==> src/rtl/mem_arbiter.sv <==
// Round-robin arbiter serialising instruction and data requests onto one RAM.
// Latches each granted request and forces completion if the RAM never answers.
module mem_arbiter #(
  parameter int ADDR_W = 32,
  parameter int DATA_W = 32,
  parameter int TIMEOUT = 16,
  parameter logic [DATA_W-1:0] ERR_WORD = 32'hBAD1BAD1
) (
  input  logic              CLK,
  input  logic              RST,
  input  logic              iREN,
  input  logic [ADDR_W-1:0] iaddr,
  input  logic              dREN,
  input  logic              dWEN,
  input  logic [ADDR_W-1:0] daddr,
  input  logic [DATA_W-1:0] dstore,
  output logic              iwait,
  output logic              dwait,
  output logic [DATA_W-1:0] iload,
  output logic [DATA_W-1:0] dload,
  output logic              ram_ren,
  output logic              ram_wen,
  output logic [ADDR_W-1:0] ram_addr,
  output logic [DATA_W-1:0] ram_store,
  input  logic [DATA_W-1:0] ram_load,
  input  logic              ram_ready,
  output logic              timeout_err
);

  localparam int CNT_W = (TIMEOUT > 2) ? $clog2(TIMEOUT) : 1;

  typedef enum logic [1:0] {
    IDLE,
    IACC,
    DACC
  } state_e;

  state_e            state_q, state_d;
  logic              last_q, last_d;
  logic [CNT_W-1:0]  cnt_q, cnt_d;
  logic [ADDR_W-1:0] addr_q, addr_d;
  logic [DATA_W-1:0] store_q, store_d;
  logic              wr_q, wr_d;
  logic [DATA_W-1:0] iload_q, iload_d;
  logic [DATA_W-1:0] dload_q, dload_d;
  logic              terr_q, terr_d;

  logic              dreq;
  logic              done;
  logic [DATA_W-1:0] rdata;

  assign dreq  = dREN | dWEN;
  assign done  = ram_ready | (cnt_q == CNT_W'(TIMEOUT - 1));
  assign rdata = ram_ready ? ram_load : ERR_WORD;

  always_comb begin
    state_d   = state_q;
    last_d    = last_q;
    cnt_d     = cnt_q;
    addr_d    = addr_q;
    store_d   = store_q;
    wr_d      = wr_q;
    iload_d   = iload_q;
    dload_d   = dload_q;
    terr_d    = terr_q;
    iwait     = iREN;
    dwait     = dreq;
    iload     = iload_q;
    dload     = dload_q;
    ram_ren   = 1'b0;
    ram_wen   = 1'b0;
    ram_addr  = addr_q;
    ram_store = store_q;

    unique case (state_q)
      IDLE: begin
        cnt_d = '0;
        // last_q=0 means instruction was granted last
        if (dreq && (!iREN || !last_q)) begin
          state_d = DACC;
          last_d  = 1'b1;
          addr_d  = daddr;
          store_d = dstore;
          wr_d    = dWEN;
        end else if (iREN) begin
          state_d = IACC;
          last_d  = 1'b0;
          addr_d  = iaddr;
          store_d = dstore;
          wr_d    = 1'b0;
        end
      end
      IACC: begin
        ram_ren = 1'b1;
        dwait   = 1'b1;
        cnt_d   = cnt_q + CNT_W'(1);
        if (done) begin
          state_d = IDLE;
          if (!ram_ready) terr_d = 1'b1;
          if (iREN) begin
            iwait   = 1'b0;
            iload   = rdata;
            iload_d = rdata;
          end
        end
      end
      DACC: begin
        ram_ren = ~wr_q;
        ram_wen = wr_q;
        iwait   = 1'b1;
        cnt_d   = cnt_q + CNT_W'(1);
        if (done) begin
          state_d = IDLE;
          if (!ram_ready) terr_d = 1'b1;
          if (dreq) begin
            dwait = 1'b0;
            if (!wr_q) begin
              dload   = rdata;
              dload_d = rdata;
            end
          end
        end
      end
      default: state_d = IDLE;
    endcase
  end

  assign timeout_err = terr_q;

  always_ff @(posedge CLK) begin
    if (RST) begin
      state_q <= IDLE;
      last_q  <= 1'b0;
      cnt_q   <= '0;
      addr_q  <= '0;
      store_q <= '0;
      wr_q    <= 1'b0;
      iload_q <= '0;
      dload_q <= '0;
      terr_q  <= 1'b0;
    end else begin
      state_q <= state_d;
      last_q  <= last_d;
      cnt_q   <= cnt_d;
      addr_q  <= addr_d;
      store_q <= store_d;
      wr_q    <= wr_d;
      iload_q <= iload_d;
      dload_q <= dload_d;
      terr_q  <= terr_d;
    end
  end

endmodule

==> config.mk <==
export PLATFORM = asap7
export DESIGN_NAME = mem_arbiter
export DESIGN_NICKNAME = d
export VERILOG_FILES = /design/src/rtl/mem_arbiter.sv
export SDC_FILE = /design/constraint.sdc
export NUM_CORES = 1
export LEC_CHECK = 0
export ABC_AREA = 1
export BUFFER_PORTS_ARGS = -buffer_cell BUFx2_ASAP7_75t_R
export CELL_PAD_IN_SITES_DETAIL_PLACEMENT = 2
export CELL_PAD_IN_SITES_GLOBAL_PLACEMENT = 2
export CORE_MARGIN = 1
export CORE_UTILIZATION = 35
export CORNER = BC
export DETAILED_ROUTE_END_ITERATION = 8
export PLACE_DENSITY_LB_ADDON = 0.1
export SLEW_MARGIN = 20
export SYNTH_ARGS = -nofsm -noshare
export SYNTH_HDL_FRONTEND = slang
export SYNTH_SLANG_ARGS = --single-unit
export TNS_END_PERCENT = 5
==> constraint.sdc <==
# times in ps, capacitances in fF
create_clock -name CLK -period 309 [get_ports CLK]
set_clock_uncertainty 15 [all_clocks]
set_input_delay 61.8 -clock CLK [delete_from_list [all_inputs] [get_ports CLK]]
set_output_delay 61.8 -clock CLK [all_outputs]
set_load 5 [all_outputs]
==> asap7_excerpts/config.mk <==
# Excerpt of asap7/config.mk
# The design's config.mk overrides what is set with ?=.
export DONT_USE_CELLS          = *x1p*_ASAP7* *xp*_ASAP7*
export DONT_USE_CELLS          += SDF* ICG*
export IO_PLACER_H             ?= M4
export IO_PLACER_V             ?= M5
export PLACE_DENSITY ?= 0.60
export MIN_ROUTING_LAYER       ?= M2
export MIN_CLK_ROUTING_LAYER   ?= M4
export MAX_ROUTING_LAYER       ?= M7
==> asap7_excerpts/tech.lef <==
# Excerpt of asap7/lef/asap7_tech_1x_201209.lef
LAYER M2
  TYPE ROUTING ;
  DIRECTION HORIZONTAL ;
  WIDTH 0.018 ;
  PITCH 0.045 0.036 ;
END M2
LAYER M3
  TYPE ROUTING ;
  DIRECTION VERTICAL ;
  PITCH 0.036 ;
  WIDTH 0.018 ;
END M3
LAYER M4
  TYPE ROUTING ;
  DIRECTION HORIZONTAL ;
  PITCH 0.048 ;
  WIDTH 0.024 ;
END M4
LAYER M5
  TYPE ROUTING ;
  DIRECTION VERTICAL ;
  PITCH 0.048 ;
  WIDTH 0.024 ;
END M5
LAYER M6
  TYPE ROUTING ;
  DIRECTION HORIZONTAL ;
  PITCH 0.064 ;
  WIDTH 0.032 ;
END M6
LAYER M7
  TYPE ROUTING ;
  DIRECTION VERTICAL ;
  PITCH 0.064 ;
  WIDTH 0.032 ;
  TYPE ROUTING ;
  DIRECTION VERTICAL ;
END M7
# Excerpt of asap7/lef/asap7sc7p5t_28_R_1x_220121a.lef
SITE asap7sc7p5t
  CLASS CORE ;
  SIZE 0.054 BY 0.270 ;
END asap7sc7p5t
==> asap7_excerpts/setRC.tcl <==
# Excerpt of asap7/setRC.tcl
# kohm/um and fF/um, for estimates until the routed wires are extracted.
set_layer_rc -layer M2 -resistance 4.62311E-02 -capacitance 1.84542E-01
set_layer_rc -layer M3 -resistance 3.63251E-02 -capacitance 1.53955E-01
set_layer_rc -layer M4 -resistance 2.03083E-02 -capacitance 1.89434E-01
set_layer_rc -layer M5 -resistance 1.93005E-02 -capacitance 1.71593E-01
set_layer_rc -layer M6 -resistance 1.18619E-02 -capacitance 1.76146E-01
set_layer_rc -layer M7 -resistance 1.25311E-02 -capacitance 1.47030E-01
set_wire_rc -signal -resistance 3.23151E-02 -capacitance 1.73323E-01
set_wire_rc -clock -resistance 5.13971E-02 -capacitance 1.44549E-01
==> asap7_excerpts/cells.lib <==
/* Excerpt of the cell library that the flow read, with its values unchanged. It holds, for a
   selection of cell families, the type with the most total area after synthesis (run 1). Some cells
   of the worst setup path after synthesis (run 1) are included. Delay tables are given for some
   arcs of that path, cut to the rows and columns near its slews and loads. Units and nominal
   conditions, the same in each file, are given once. Other cells, attributes and tables are
   omitted. */
/* asap7/lib/NLDM/asap7sc7p5t_AO_RVT_FF_nldm_211120.lib.gz */
library (asap7sc7p5t_AO_RVT_FF_nldm_211120) {
  delay_model : table_lookup;
  capacitive_load_unit (1,ff);
  leakage_power_unit : "1pW";
  time_unit : "1ps";
  voltage_unit : "1V";
  input_threshold_pct_fall : 50;
  input_threshold_pct_rise : 50;
  nom_temperature : 0;
  nom_voltage : 0.77;
  output_threshold_pct_fall : 50;
  output_threshold_pct_rise : 50;
  slew_lower_threshold_pct_fall : 10;
  slew_lower_threshold_pct_rise : 10;
  slew_upper_threshold_pct_fall : 90;
  slew_upper_threshold_pct_rise : 90;
  operating_conditions (PVT_0P77V_0C) {
    process : 1;
    temperature : 0;
    voltage : 0.77;
  }
  cell (AOI21x1_ASAP7_75t_R) {
    area : 0.11664;
    leakage_power () {
      value : 80.7926;
    }
    pin (Y) {
      direction : output;
      function : "(!A1 * !B) + (!A2 * !B)";
    }
    pin (A1) {
      direction : input;
      capacitance : 1.23979;
    }
    pin (A2) {
      direction : input;
      capacitance : 1.08977;
    }
    pin (B) {
      direction : input;
      capacitance : 1.24162;
    }
  }
}
/* asap7/lib/NLDM/asap7sc7p5t_INVBUF_RVT_FF_nldm_220122.lib.gz */
library (asap7sc7p5t_INVBUF_RVT_FF_nldm_211120) {
  lu_table_template (delay_template_7x7_x1) {
    variable_1 : input_net_transition;
    variable_2 : total_output_net_capacitance;
  }
  cell (BUFx3_ASAP7_75t_R) {
    area : 0.08748;
    pin (Y) {
      direction : output;
      function : "A";
      timing () {
        related_pin : "A";
        timing_sense : positive_unate;
        timing_type : combinational;
        cell_rise (delay_template_7x7_x1) {
          index_1 ("5, 10, 20, 40");
          index_2 ("2.88, 5.76, 11.52");
          values ( \
            "13.2707, 16.1685, 21.4832", \
            "14.7776, 17.6644, 22.9715", \
            "17.495, 20.3944, 25.6585", \
            "21.1285, 24.0605, 29.4169" \
          );
        }
      }
    }
    pin (A) {
      direction : input;
      capacitance : 0.693513;
    }
  }
  cell (BUFx6f_ASAP7_75t_R) {
    area : 0.1458;
    pin (Y) {
      direction : output;
      function : "A";
      timing () {
        related_pin : "A";
        timing_sense : positive_unate;
        timing_type : combinational;
        cell_rise (delay_template_7x7_x1) {
          index_1 ("20, 40, 80");
          index_2 ("5.76, 11.52");
          values ( \
            "17.0001, 19.9247", \
            "20.5212, 23.5191", \
            "25.1298, 28.2278" \
          );
        }
      }
    }
    pin (A) {
      direction : input;
      capacitance : 1.33316;
    }
  }
  cell (INVx1_ASAP7_75t_R) {
    area : 0.04374;
    pin (Y) {
      direction : output;
      function : "!A";
      timing () {
        related_pin : "A";
        timing_sense : negative_unate;
        timing_type : combinational;
        cell_rise (delay_template_7x7_x1) {
          index_1 ("5, 10, 20, 40");
          index_2 ("0.72, 1.44, 2.88, 5.76");
          values ( \
            "5.14806, 7.10554, 10.9386, 18.4988", \
            "6.61307, 8.77241, 12.5882, 20.1878", \
            "8.68634, 11.5546, 16.0743, 23.6779", \
            "11.5826, 15.3862, 21.4407, 30.6086" \
          );
        }
      }
    }
    pin (A) {
      direction : input;
      capacitance : 0.683716;
    }
  }
}
/* asap7/lib/NLDM/asap7sc7p5t_OA_RVT_FF_nldm_211120.lib.gz */
library (asap7sc7p5t_OA_RVT_FF_nldm_211120) {
  cell (OAI21x1_ASAP7_75t_R) {
    area : 0.11664;
    leakage_power () {
      value : 91.5746;
    }
    pin (Y) {
      direction : output;
      function : "(!A1 * !A2) + (!B)";
    }
    pin (A1) {
      direction : input;
      capacitance : 1.23921;
    }
    pin (A2) {
      direction : input;
      capacitance : 1.07892;
    }
    pin (B) {
      direction : input;
      capacitance : 1.37889;
    }
  }
}
/* asap7/lib/NLDM/asap7sc7p5t_SIMPLE_RVT_FF_nldm_211120.lib.gz */
library (asap7sc7p5t_SIMPLE_RVT_FF_nldm_250407) {
  lu_table_template (delay_template_7x7) {
    variable_1 : input_net_transition;
    variable_2 : total_output_net_capacitance;
  }
  cell (NAND2x1_ASAP7_75t_R) {
    area : 0.08748;
    pin (Y) {
      direction : output;
      function : "(!A) + (!B)";
      timing () {
        related_pin : "A";
        timing_sense : negative_unate;
        timing_type : combinational;
        cell_rise (delay_template_7x7) {
          index_1 ("10, 20, 40, 80");
          index_2 ("1.44, 2.88, 5.76");
          values ( \
            "11.4082, 15.3268, 23.0008", \
            "14.6909, 18.764, 26.4519", \
            "19.5726, 24.8797, 33.49", \
            "26.6672, 33.6571, 44.9163" \
          );
        }
      }
    }
    pin (A) {
      direction : input;
      capacitance : 1.07898;
    }
    pin (B) {
      direction : input;
      capacitance : 1.08055;
    }
  }
  cell (NAND3x1_ASAP7_75t_R) {
    area : 0.16038;
    pin (Y) {
      direction : output;
      function : "(!A) + (!B) + (!C)";
      timing () {
        related_pin : "C";
        timing_sense : negative_unate;
        timing_type : combinational;
        cell_fall (delay_template_7x7) {
          index_1 ("10, 20, 40");
          index_2 ("1.44, 2.88");
          values ( \
            "9.1449, 12.0275", \
            "10.2471, 13.3538", \
            "11.632, 15.084" \
          );
        }
      }
    }
    pin (A) {
      direction : input;
      capacitance : 1.42068;
    }
    pin (B) {
      direction : input;
      capacitance : 1.38196;
    }
    pin (C) {
      direction : input;
      capacitance : 1.33341;
    }
  }
  cell (NOR2x1_ASAP7_75t_R) {
    area : 0.08748;
    pin (Y) {
      direction : output;
      function : "(!A * !B)";
      timing () {
        related_pin : "B";
        timing_sense : negative_unate;
        timing_type : combinational;
        cell_fall (delay_template_7x7) {
          index_1 ("10, 20");
          index_2 ("0.72, 1.44");
          values ( \
            "7.09374, 9.07232", \
            "8.81029, 11.4265" \
          );
        }
      }
    }
    pin (A) {
      direction : input;
      capacitance : 1.08944;
    }
    pin (B) {
      direction : input;
      capacitance : 1.10419;
    }
  }
}
/* asap7/lib/NLDM/asap7sc7p5t_SEQ_RVT_FF_nldm_220123.lib */
library (asap7sc7p5t_SEQ_RVT_FF_nldm_220123) {
  cell (DFFHQNx1_ASAP7_75t_R) {
    area : 0.2916;
    leakage_power () {
      value : 150.698;
    }
    pin (QN) {
      direction : output;
      function : "IQN";
    }
    pin (CLK) {
      direction : input;
      capacitance : 0.52201;
    }
    pin (D) {
      direction : input;
      capacitance : 0.62135;
    }
    ff (IQN,IQNN) {
      clocked_on : "CLK";
      next_state : "!D";
    }
  }
}
# Cells and area after synthesis (run 1), for the excerpt's cell types
# cell_type n total_area_um2
set synth_cell_usage {}
lappend synth_cell_usage {DFFHQNx1 137 39.949}
lappend synth_cell_usage {AOI21x1 133 15.513}
lappend synth_cell_usage {OAI21x1 97 11.314}
lappend synth_cell_usage {NAND2x1 110 9.623}
lappend synth_cell_usage {INVx1 173 7.567}
lappend synth_cell_usage {NOR2x1 72 6.299}
lappend synth_cell_usage {NAND3x1 32 5.132}
lappend synth_cell_usage {BUFx6f 14 2.041}
lappend synth_cell_usage {BUFx3 9 0.787}
lappend synth_cell_usage {{types not in the excerpt (19)} 160 15.644}
lappend synth_cell_usage {total 937 113.870}

# Slew, load and delay along the worst setup path after synthesis (run 1)
# No wires, ideal clock.
dict set report synth_path_start {
  kind {input -> output}
  port_arrival_ps 61.8
}
# cell_type pins edge_in_out in_slew_ps fanout load_fF cell_delay_ps
set synth_arcs {}
lappend synth_arcs {INVx1 A->Y fall->rise 0.0 3 3.00 9.6}
lappend synth_arcs {BUFx3 A->Y rise->rise 18.8 10 11.27 25.1}
lappend synth_arcs {BUFx6f A->Y rise->rise 25.6 10 10.58 20.4}
lappend synth_arcs {NOR2x1 B->Y rise->fall 14.4 2 1.26 9.5}
lappend synth_arcs {INVx1 A->Y fall->rise 10.4 1 1.33 8.6}
lappend synth_arcs {NAND3x1 C->Y rise->fall 10.8 2 2.29 10.9}
lappend synth_arcs {NAND2x1 A->Y fall->rise 20.2 1 5.00 24.5}
dict set report synth_capture {
  arrival_ps 170.5
  t_required_ps 232.2
  slack_ps 61.7
}

==> results of run 1 <==
[tightest hold or removal path, stage by stage]
cell	delay [ps]
BUFx2	12
NAND2x1	10
AOI21x1	7
[cell usage in the layout, fill, tap and decap left out, types with 18 or more instances in the layout]
master	instances
BUFx2	251
INVx1	172
DFFHQNx1	135
AOI21x1	133
NAND2x1	109
OAI21x1	97
BUFx3	84
NOR2x1	71
AND3x1	35
AND2x2	31
NAND3x1	21
BUFx6f	21
BUFx10	19
NOR3x1	18
[power groups by stage]
| stage | Clock [mW] | Sequential [mW] | Combinational [mW] |
|---|---|---|---|
| 5_1_grt | 0.831 | 0.795 | 0.722 |
| 4_1_cts | 0.813 | 0.793 | 0.680 |
| 2_1_floorplan | 0 | 0.810 | 0.500 |
| 3_3_place_gp | 0 | 0.812 | 0.642 |
| 3_5_place_dp | 0 | 0.813 | 0.645 |
| 6_report | 0.801 | 0.792 | 0.688 |
[sequential cells by signal (all words and copies together), names as in the netlist]
| register | count |
|---|---|
| last_q | 1 |
| ram_addr | 32 |
| state_q | 2 |
| dload_q | 32 |
| cnt_q | 4 |
| iload_q | 32 |
| timeout_err | 1 |
| wr_q | 1 |
| ram_store | 32 |
[layout make-up]
type                    instances  share of cell area [%]
clock buffers                  23                   3.447
clock inverters                 9                  0.6933
inverters                     177                   5.292
multi-input cells             562                   41.42
flip-flops and latches        137                   26.77
well taps                     132                   2.578
repair buffers                361                   19.79
[cells in the mapped netlist (3+ instances only)]
cell	count
INVx1	173
DFFHQNx1	137
AOI21x1	133
NAND2x1	110
OAI21x1	97
NOR2x1	72
AND3x1	35
AND2x2	34
NAND3x1	32
BUFx2	29
AO21x1	18
NOR3x1	18
BUFx6f	14
BUFx3	9
BUFx4f	6
BUFx5	4
NOR2x2	3
[metal layers]
metal,vias to the layer above,track usage [%]
M7,-,0
M3,400,18.52
M6,0,0
M2,4714,19.95
M1,3551,-
M4,157,4.140
M5,0,3.222
[path summary, 6_finish.rpt]
path                                   start                         end  cells after the start  slack (ps)
hold / removal                          dWEN           wr_q$_SDFFE_PP0P_                      3           4
hold reg to reg   ram_store[17]$_SDFFE_PP0P_  ram_store[17]$_SDFFE_PP0P_                      1          21
setup reg to reg     state_q[0]$_SDFFE_PP0P_    ram_addr[6]$_SDFFE_PP0P_                      6          81
setup / recovery       cnt_q[2]$_SDFFE_PP0P_                   iload[18]                      8         -17
[cell families (layout without fill, tap and decap cells)]
group           after synthesis  after routing  share of synthesized area, %
simple gates                309            310                         27.26
flops                       137            137                         35.08
compound gates              251            251                         25.22
buf+inv                     239            570                         12.29
xor+xnor                      1              1                        0.1408
[stage by stage]
| stage | cells | utilization (%) | instance area, sq um | hold slack, ps |
|---|---|---|---|---|
| after CTS | 1380 | 45.45 | 145.6 | 1.651 |
| after global routing | 1401 | 46.60 | 149.3 | 0.8874 |
| after global placement | 1301 | 41.95 | 134.4 | 20.95 |
| after detailed placement | 1301 | 41.95 | 134.4 | 21.31 |
| after floorplan | 937 | - | 113.9 | 20.12 |
| final | 1401 | 46.60 | 149.3 | 3.643 |
[repair_timing]
action,4_1_cts,5_1_grt
gates cloned,5,0
setup buffers,10,21
resized for setup,57,31
hold buffers,32,0
endpoints found under the hold margin,32,0
setup endpoints to repair,66,66
pin swaps,4,3
==> impl_results.md, run 1 <==
- Antenna fix cells: 0
- Count of pins over their slew limit: 0
- Crit path time final: 326.5 ps
- Mapped Area: 113.9 sq um
- Final Cycle Share: 105.7%
- RSZ-0062 raised after global routing: true
- Final HPWL DP: 2180 microns
- Mapped Cells: 937
- First-pass GRT wire length: 4777 microns
- Die Y: 20.04 microns
- Worst-path maximum fanout: 14
- Arr. time, crit path: 250 ps
- Reg area: 39.98 sq um
- Layout Nets: 1390
- WL per Instance: 2.204 microns
- Share of cells above drive strength 1: 36.41%
- Area growth from synthesis to layout: 31.13%
- Slew headroom: 67.94%
- Num CTS Buffers: 17
- Startpoint types: register
- Top-Level Pins: 267
- CTS tree: built
- Post-Syn Nets: 1071
- Seq/Total Area, Yosys: 35.08%
- M2 WL: 1226 microns
- CP bufs+invs: 3
- Antenna Violating Nets Remaining: 0
- Sequential power share: 34.7%
- Largest area contributor in the netlist: DFFHQNx1
- Setup slack after placement: 25.53 ps
- Routed WL: 3088 microns
- CP peak stage delay: 44 ps
- Top post-synthesis cells by area: DFFHQNx1 (35%), AOI21x1 (14%), OAI21x1 (9.9%)
- Total GRT Usage: 9.378%
- Net Sw Frac: 34.21%
- Fillcell total: 2219
- Slew @ Worst Pin: 102.6 ps
- Largest net degree at the start of global routing: 38
- Int Pwr: 1.500 mW
- Final hold vios: 0
- Synth unique cells: 28
- Worst EP required: 232 ps
- Via count: 8822
- Sw power: 0.7800 mW
- IR Drop Worst-Case VDD: 4779 uV
- Area of the core: 320.4 sq um
- CP max-delay cell: DFFHQNx1
- Clk pwr share: 35.1%
- Async set-reset flop share out of synthesis: 0%
- Drt drc: 0
- Clock buffer depth: 2
- Total number of yosys warnings: 1
- Overflow after GRT: 0
- Drt first pass iters: 4
- Yosys reg bits: 137
- Clock sinks: 137
- IO Port Bufs: 266
- Comb pwr share: 30.2%
- Share of the synthesized area in the top cell type: 35.08%
- Initial DRC Count: 73
- Clock Tree Root: BUFx4
- Final Power: 2.280 mW
- CP cell instances: NOR2x1 -> NAND2x2 -> AOI21x1 -> BUFx10 -> BUFx3 -> NAND3x1 -> NAND2x1 -> BUFx3
- DR WL M3: 1465 microns
- Dominant synthesized flop cell: DFFHQNx1
- DR WL M4: 244 microns
- Post-Syn Area per Cell: 0.1215 sq um
- Final worst slack: -17.49 ps
- Crit. End Element: output pin
- Vias per cell: 6.297
- Leakage: 92.91 nW
- Most frequent CP cell: BUFx3
- Worst skew pair latency: 63 ps
- Worst min path class: in2reg
- RePlAce Congestion: 0.5339
- Vias in the first global route: 9105
- Top layer used by detailed routing: M5
- Multi-input logic area: 61.85 sq um
- Failing checks: negative setup slack
- Max Cap Viol: 0
- Delay-heaviest family, CP: buffers and inverters
- Fmax: 3063 MHz
- Die Wd: 20.04 microns
- H-tree depth: 4
- Placement row count: 66
- Initial Util: 35.54%
- Pwr/cell area: 15270 nW/um^2
- Worst-path clk slew: 12 ps
- Crit path kind: reg2out
- Final setup violation count: 64
- Post-route setup TNS: -743.7 ps
- Outcome: finished, violations left
- Die ar.: 401.5 sq um
No activity file was read; power rests on OpenSTA's default activity.
==> run 2: changes to the inputs <==
==> constraint.sdc (replaced) <==
# times in ps, capacitances in fF
create_clock -name CLK -period 309 [get_ports CLK]
set_clock_uncertainty 15 [all_clocks]
set_input_delay 61.8 -clock CLK [delete_from_list [all_inputs] [get_ports CLK]]
set_output_delay 61.8 -clock CLK [all_outputs]
set_load 10 [all_outputs]
==> run 2 against run 1 <==
Net effect:
- the flow still finishes with violations (negative setup slack)
- register-to-register slack worse by 16 ps
- setup slack worse by 6.7 ps
- sequential power about the same
==> impl_results.md, run 2 (same netlist as run 1, synthesis figures left out) <==
- Outcome: finished, violations left (unchanged)
- Failing checks: negative setup slack (unchanged)
- Setup slack after placement: 21.56 ps (was 25.53 ps)
- Startpoint types: register (unchanged)
- Clock buffer depth: 2 (unchanged)
- Final Util: 46.11% (was 46.60%)
- Worst min path class: in2reg (unchanged)
- Most frequent cells in the layout: BUFx2 (246), INVx1 (172), DFFHQNx1 (135) (was BUFx2 (251), INVx1 (172), DFFHQNx1 (135))
- Num CTS Buffers: 17 (unchanged)
- Reg area: 39.98 sq um (unchanged)
- Slew headroom: 68.16% (was 67.94%)
- Max Cap Viol: 0 (unchanged)
- IO Port Bufs: 266 (unchanged)
- Hold Slack: 3.760 ps (was 3.643 ps)
- Die ar.: 401.5 sq um (unchanged)
- Die Wd: 20.04 microns (unchanged)
- Clock sinks: 137 (unchanged)
- DR WL M3: 1384 microns (was 1465 microns)
- Worst-case reg-to-reg path depth: 6 (unchanged)
- Placement row count: 66 (unchanged)
- Initial DRC Count: 99 (was 73)
- Routed WL: 2991 microns (was 3088 microns)
- Top-Level Pins: 267 (unchanged)
- Vias in the first global route: 9051 (was 9105)
- Overflow after GRT: 0 (unchanged)
- Largest net degree at the start of global routing: 39 (was 38)
- Initial Util: 35.54% (unchanged)
- Final HPWL DP: 2174 microns (was 2180 microns)
- Slew @ Worst Pin: 101.9 ps (was 102.6 ps)
- Worst EP required: 232 ps (about the same)
- Fmax: 3001 MHz (was 3063 MHz)
- Share of cells above drive strength 1: 34.41% (was 36.41%)
- Vias per cell: 6.335 (was 6.297)
- Antenna fix cells: 0 (unchanged)
- WHS Path Cells: 3 (unchanged)
- Fillcell total: 2202 (was 2219)
- Worst skew pair latency: 63 ps (about the same)
- M2 WL: 1174 microns (was 1226 microns)
- Count of pins over their slew limit: 0 (unchanged)
- Leakage: 92.81 nW (was 92.91 nW)
- RePlAce Congestion: 0.5382 (was 0.5339)
- Die Y: 20.04 microns (unchanged)
- Drt drc: 0 (unchanged)
- CP cell instances: INVx4 -> NOR2x2 -> NAND2x2 -> NOR2x2 -> BUFx12f -> AND2x4 -> NOR2x1 -> BUFx4f (was NOR2x1 -> NAND2x2 -> AOI21x1 -> BUFx10 -> BUFx3 -> NAND3x1 -> NAND2x1 -> BUFx3)
- DR WL M4: 253 microns (was 244 microns)
- Placed cell areas: 134.1 sq um (was 134.4 sq um)
- Final hold vios: 0 (unchanged)
- Layout Nets: 1365 (was 1390)
- WL per Instance: 2.174 microns (was 2.204 microns)
- Final Cycle Share: 107.8% (was 105.7%)
- Worst-path maximum fanout: 25 (was 14)
- CTS tree: built (unchanged)
- Clock Tree Root: BUFx4 (unchanged)
- Total GRT Usage: 9.201% (was 9.378%)
- Worst-path clk slew: 11 ps (was 12 ps)
- IR Drop Worst-Case VDD: 3897 uV (was 4779 uV)
- Final setup violation count: 64 (unchanged)
- First-pass GRT wire length: 4663 microns (was 4777 microns)
- Most frequent CP cell: NOR2x2 (was BUFx3)
- Crit path time final: 333.2 ps (was 326.5 ps)
- CP max-delay cell: DFFHQNx2 (was DFFHQNx1)
- Crit path kind: reg2out (unchanged)
- H-tree depth: 4 (unchanged)
- Area growth from synthesis to layout: 29.76% (was 31.13%)
- Commonest non-fill, non-tap cell in the layout: BUFx2 (unchanged)
- Crit. End Element: output pin (unchanged)
- Pwr/cell area: 15690 nW/um^2 (was 15270 nW/um^2)
- CP peak stage delay: 47 ps (was 44 ps)
- Via count: 8717 (was 8822)
- Multi-input logic area: 60.99 sq um (was 61.85 sq um)
- Final instance area: 147.8 sq um (was 149.3 sq um)
- Final worst slack: -24.18 ps (was -17.49 ps)
- RSZ-0062 raised after global routing: true (unchanged)
- Drt first pass iters: 4 (unchanged)
- Antenna Violating Nets Remaining: 0 (unchanged)
- Area of the core: 320.4 sq um (unchanged)
- Arr. time, crit path: 256 ps (was 250 ps)
run 2: cell count changes in the layout (fill, tap and decap cells not counted), sizes merged:
cell     previous run  this run
NOR2               76        75
CKINVDC             1         0
INV               185       181
BUF               384       365
run 2: cell type report:
type | instances | area share [%]
multi-input cells | 561 | 41.28
repair buffers | 337 | 20.14
inverters | 177 | 5.348
well taps | 132 | 2.605
clock buffers | 28 | 3.375
flip-flops and latches | 137 | 27.06
clock inverters | 4 | 0.1974
run 2: power breakdown:
part	internal [mW]	switching (mW)
clock network	0.441	0.276
logic	0.254	0.554
registers	0.761	0.0316
run 2: timing repair:
action,in CTS,in global routing
setup endpoints to repair,66,66
gates resized for setup,129,53
endpoints found under the hold margin,32,0
hold buffers,32,0
setup buffers,9,2
pin swaps,18,14
run 2: worst paths after layout:
kind,slack (ps),start,end
hold / removal,4,dWEN,wr_q$_SDFFE_PP0P_
setup reg to reg,65,state_q[1]$_SDFFE_PP0P_,ram_store[8]$_SDFFE_PP0P_
setup / recovery,-24,state_q[0]$_SDFFE_PP0P_,dload[27]
hold reg to reg,21,ram_store[13]$_SDFFE_PP0P_,ram_store[13]$_SDFFE_PP0P_
run 2: critical path: cells and delay by family (launching register included):
family | cells | cell delay (ps)
AND/OR/NAND/NOR | 5 | 78
buffers and inverters | 3 | 51
flip-flops | 1 | 47
run 2: per-layer routing:
layer | up-vias | global-route usage [%] | part of all wire [%]
M2 | 4639 | 19.05 | 39
M1 | 3510 | - | -
M4 | 166 | 4.208 | 8.5
M6 | 0 | 0 | 0
M7 | - | 0 | 0
M3 | 400 | 17.93 | 46
M5 | 2 | 3.917 | 6.0
run 2: through the flow:
| step | std cells | TNS [ps] | total power [mW] |
|---|---|---|---|
| finish | 1376 | -950.5 | 2.319 |
| global route | 1376 | -1620 | 2.389 |
| CTS | 1374 | -990.7 | 2.327 |
| detailed placement | 1301 | 0 | 1.573 |
| global placement | 1301 | 0 | 1.570 |
| floorplan | 937 | 0 | 1.430 |
==> run 3: changes to the inputs <==
--- a/config.mk
+++ b/config.mk
@@ -13,6 +13,7 @@
 export CORE_UTILIZATION = 35
 export CORNER = BC
 export DETAILED_ROUTE_END_ITERATION = 8
+export GPL_TIMING_DRIVEN = 0
 export PLACE_DENSITY_LB_ADDON = 0.1
 export SLEW_MARGIN = 20
 export SYNTH_ARGS = -nofsm -noshare
==> run 3 against run 2 <==
Net effect:
- the flow still finishes with violations (negative setup slack)
- die area stayed put
- via count is 3.3% higher
- cell area is 5.8% higher
- global-route usage is 0.74 points higher
- wire length is 8.2% higher
- total power is 15% higher
- clock-buffer cell count is 1 lower
- sequential power hardly changed
- critical path type unchanged
- critical endpoint is now dload[23]
==> impl_results.md, run 3 (same netlist as run 1, synthesis figures left out) <==
- Slew headroom: 80.09% (was 68.16%)
- Worst skew pair latency: 63 ps (about the same)
- Vias per cell: 6.291 (was 6.335)
- Initial DRC Count: 98 (was 99)
- Via count: 9002 (was 8717)
- Fillcell total: 2192 (was 2202)
- Routed WL: 3235 microns (was 2991 microns)
- RSZ-0062 raised after global routing: true (unchanged)
- DR WL M4: 275 microns (was 253 microns)
- H-tree depth: 4 (unchanged)
- Die ar.: 401.5 sq um (unchanged)
- Crit path time final: 325.7 ps (was 333.2 ps)
- IO Port Bufs: 265 (was 266)
- WL per Instance: 2.261 microns (was 2.174 microns)
- Final HPWL DP: 2391 microns (was 2174 microns)
- Final instance area: 156.4 sq um (was 147.8 sq um)
- First-pass GRT wire length: 4969 microns (was 4663 microns)
- Pwr/cell area: 17080 nW/um^2 (was 15690 nW/um^2)
- RePlAce Congestion: 0.5368 (was 0.5382)
- Worst min path class: in2reg (unchanged)
- Die Wd: 20.04 microns (unchanged)
- Num CTS Buffers: 17 (unchanged)
- Largest net degree at the start of global routing: 17 (was 39)
- Antenna fix cells: 0 (unchanged)
- Placed cell areas: 137.0 sq um (was 134.1 sq um)
- Top layer used by detailed routing: M5
- Initial Util: 35.54% (unchanged)
- Worst EP required: 232 ps (about the same)
- IR Drop Worst-Case VDD: 4829 uV (was 3897 uV)
- Drt drc: 0 (unchanged)
- Clock Tree Root: BUFx4 (unchanged)
- Startpoint types: register (unchanged)
- Most frequent cells in the layout: BUFx2 (260), INVx1 (172), DFFHQNx1 (135) (was BUFx2 (246), INVx1 (172), DFFHQNx1 (135))
- Antenna Violating Nets Remaining: 0 (unchanged)
- Share of cells above drive strength 1: 37.57% (was 34.41%)
- Crit path kind: reg2out (unchanged)
- Slew @ Worst Pin: 63.70 ps (was 101.9 ps)
- Clock buffer depth: 2 (unchanged)
- Fmax: 3070 MHz (was 3001 MHz)
- Layout Nets: 1420 (was 1365)
- Failing checks: negative setup slack (unchanged)
- Worst-path clk slew: 15 ps (was 11 ps)
- Final worst slack: -16.74 ps (was -24.18 ps)
- Commonest non-fill, non-tap cell in the layout: BUFx2 (unchanged)
- Area of the core: 320.4 sq um (unchanged)
- CTS tree: built (unchanged)
- Final Power: 2.670 mW (was 2.319 mW)
- Total GRT Usage: 9.938% (was 9.201%)
- Max Cap Viol: 0 (unchanged)
- Placement row count: 66 (unchanged)
- Final hold vios: 0 (unchanged)
- DR WL M3: 1489 microns (was 1384 microns)
- Clock sinks: 137 (unchanged)
- Drt first pass iters: 4 (unchanged)
- Area growth from synthesis to layout: 37.31% (was 29.76%)
- Die Y: 20.04 microns (unchanged)
- M2 WL: 1292 microns (was 1174 microns)
- Arr. time, crit path: 249 ps (was 256 ps)
- Final Cycle Share: 105.4% (was 107.8%)
- Top-Level Pins: 267 (unchanged)
- Count of pins over their slew limit: 0 (unchanged)
- Overflow after GRT: 0 (unchanged)
- Worst-path maximum fanout: 6 (was 25)
- Leakage: 102.4 nW (was 92.81 nW)
- Vias in the first global route: 9328 (was 9051)
- Outcome: finished, violations left (unchanged)
- Final setup violation count: 64 (unchanged)
- Crit. End Element: output pin (unchanged)
- Setup slack after placement: 2.768 ps (was 21.56 ps)
-- run 3: path summary, 6_finish.rpt --
check | startpoint | end | slack (ps) | depth (start not counted)
max reg2reg | state_q[0]$_SDFFE_PP0P_ | dload_q[23]$_SDFF_PP0_ | 101 | 10
min | dstore[14] | ram_store[14]$_SDFFE_PP0P_ | 8 | 4
min reg2reg | ram_store[23]$_SDFFE_PP0P_ | ram_store[23]$_SDFFE_PP0P_ | 21 | 1
max | state_q[0]$_SDFFE_PP0P_ | dload[23] | -17 | 9
-- run 3: power by group --
part | internal [mW] | total (mW) | switching [mW]
clock | 0.703 | 1.01 | 0.311
combinational | 0.291 | 0.865 | 0.574
sequential | 0.761 | 0.792 | 0.0317
total | 1.75 | 2.67 | 0.916
-- run 3: layout make-up --
type | count | area (sq um) | share of cell area (%)
flip-flops and latches | 137 | 39.98 | 25.57
clock inverters | 5 | 0.4374 | 0.2797
repair buffers | 328 | 29.07 | 18.59
inverters | 177 | 7.902 | 5.054
plain buffers | 62 | 6.474 | 4.140
clock buffers | 27 | 7.334 | 4.690
multi-input cells | 563 | 61.31 | 39.21
well taps | 132 | 3.849 | 2.462
-- run 3: timing repair --
item | in CTS | in global routing
pin swaps | 7 | 7
setup endpoints to repair | 66 | 66
hold buffers | 33 | 0
cloned | 10 | 0
resized for setup | 198 | 41
hold endpoints to repair | 33 | 0
setup buffers | 17 | 5
-- run 3: metal layers --
layer	vias to the layer above	global-route usage, %
M1	3620	-
M2	4816	21.13
M3	398	19.20
M4	168	4.468
M5	0	3.917
M6	0	0
M7	-	0
-- run 3: critical path, stage by stage, from the launching register on --
cell and delay [ps]:
DFFHQNx2 47, INVx4 11, NOR2x2 10, NAND2x2 17, BUFx6f 17, NOR2x2 12, BUFx6f 20, AOI21x1 13
NOR2x1 12, BUFx6f 18
-- run 3: per-stage QoR --
stage	hold slack (ps)	util (%)	setup TNS, ps	instances
floorplan	20.12	-	0	937
global placement	20.84	42.77	0	1334
detailed placement	21.23	42.77	0	1334
CTS	4.036	48.25	-850.9	1426
global route	3.766	48.79	-1513	1431
finish	7.529	48.79	-720.4	1431
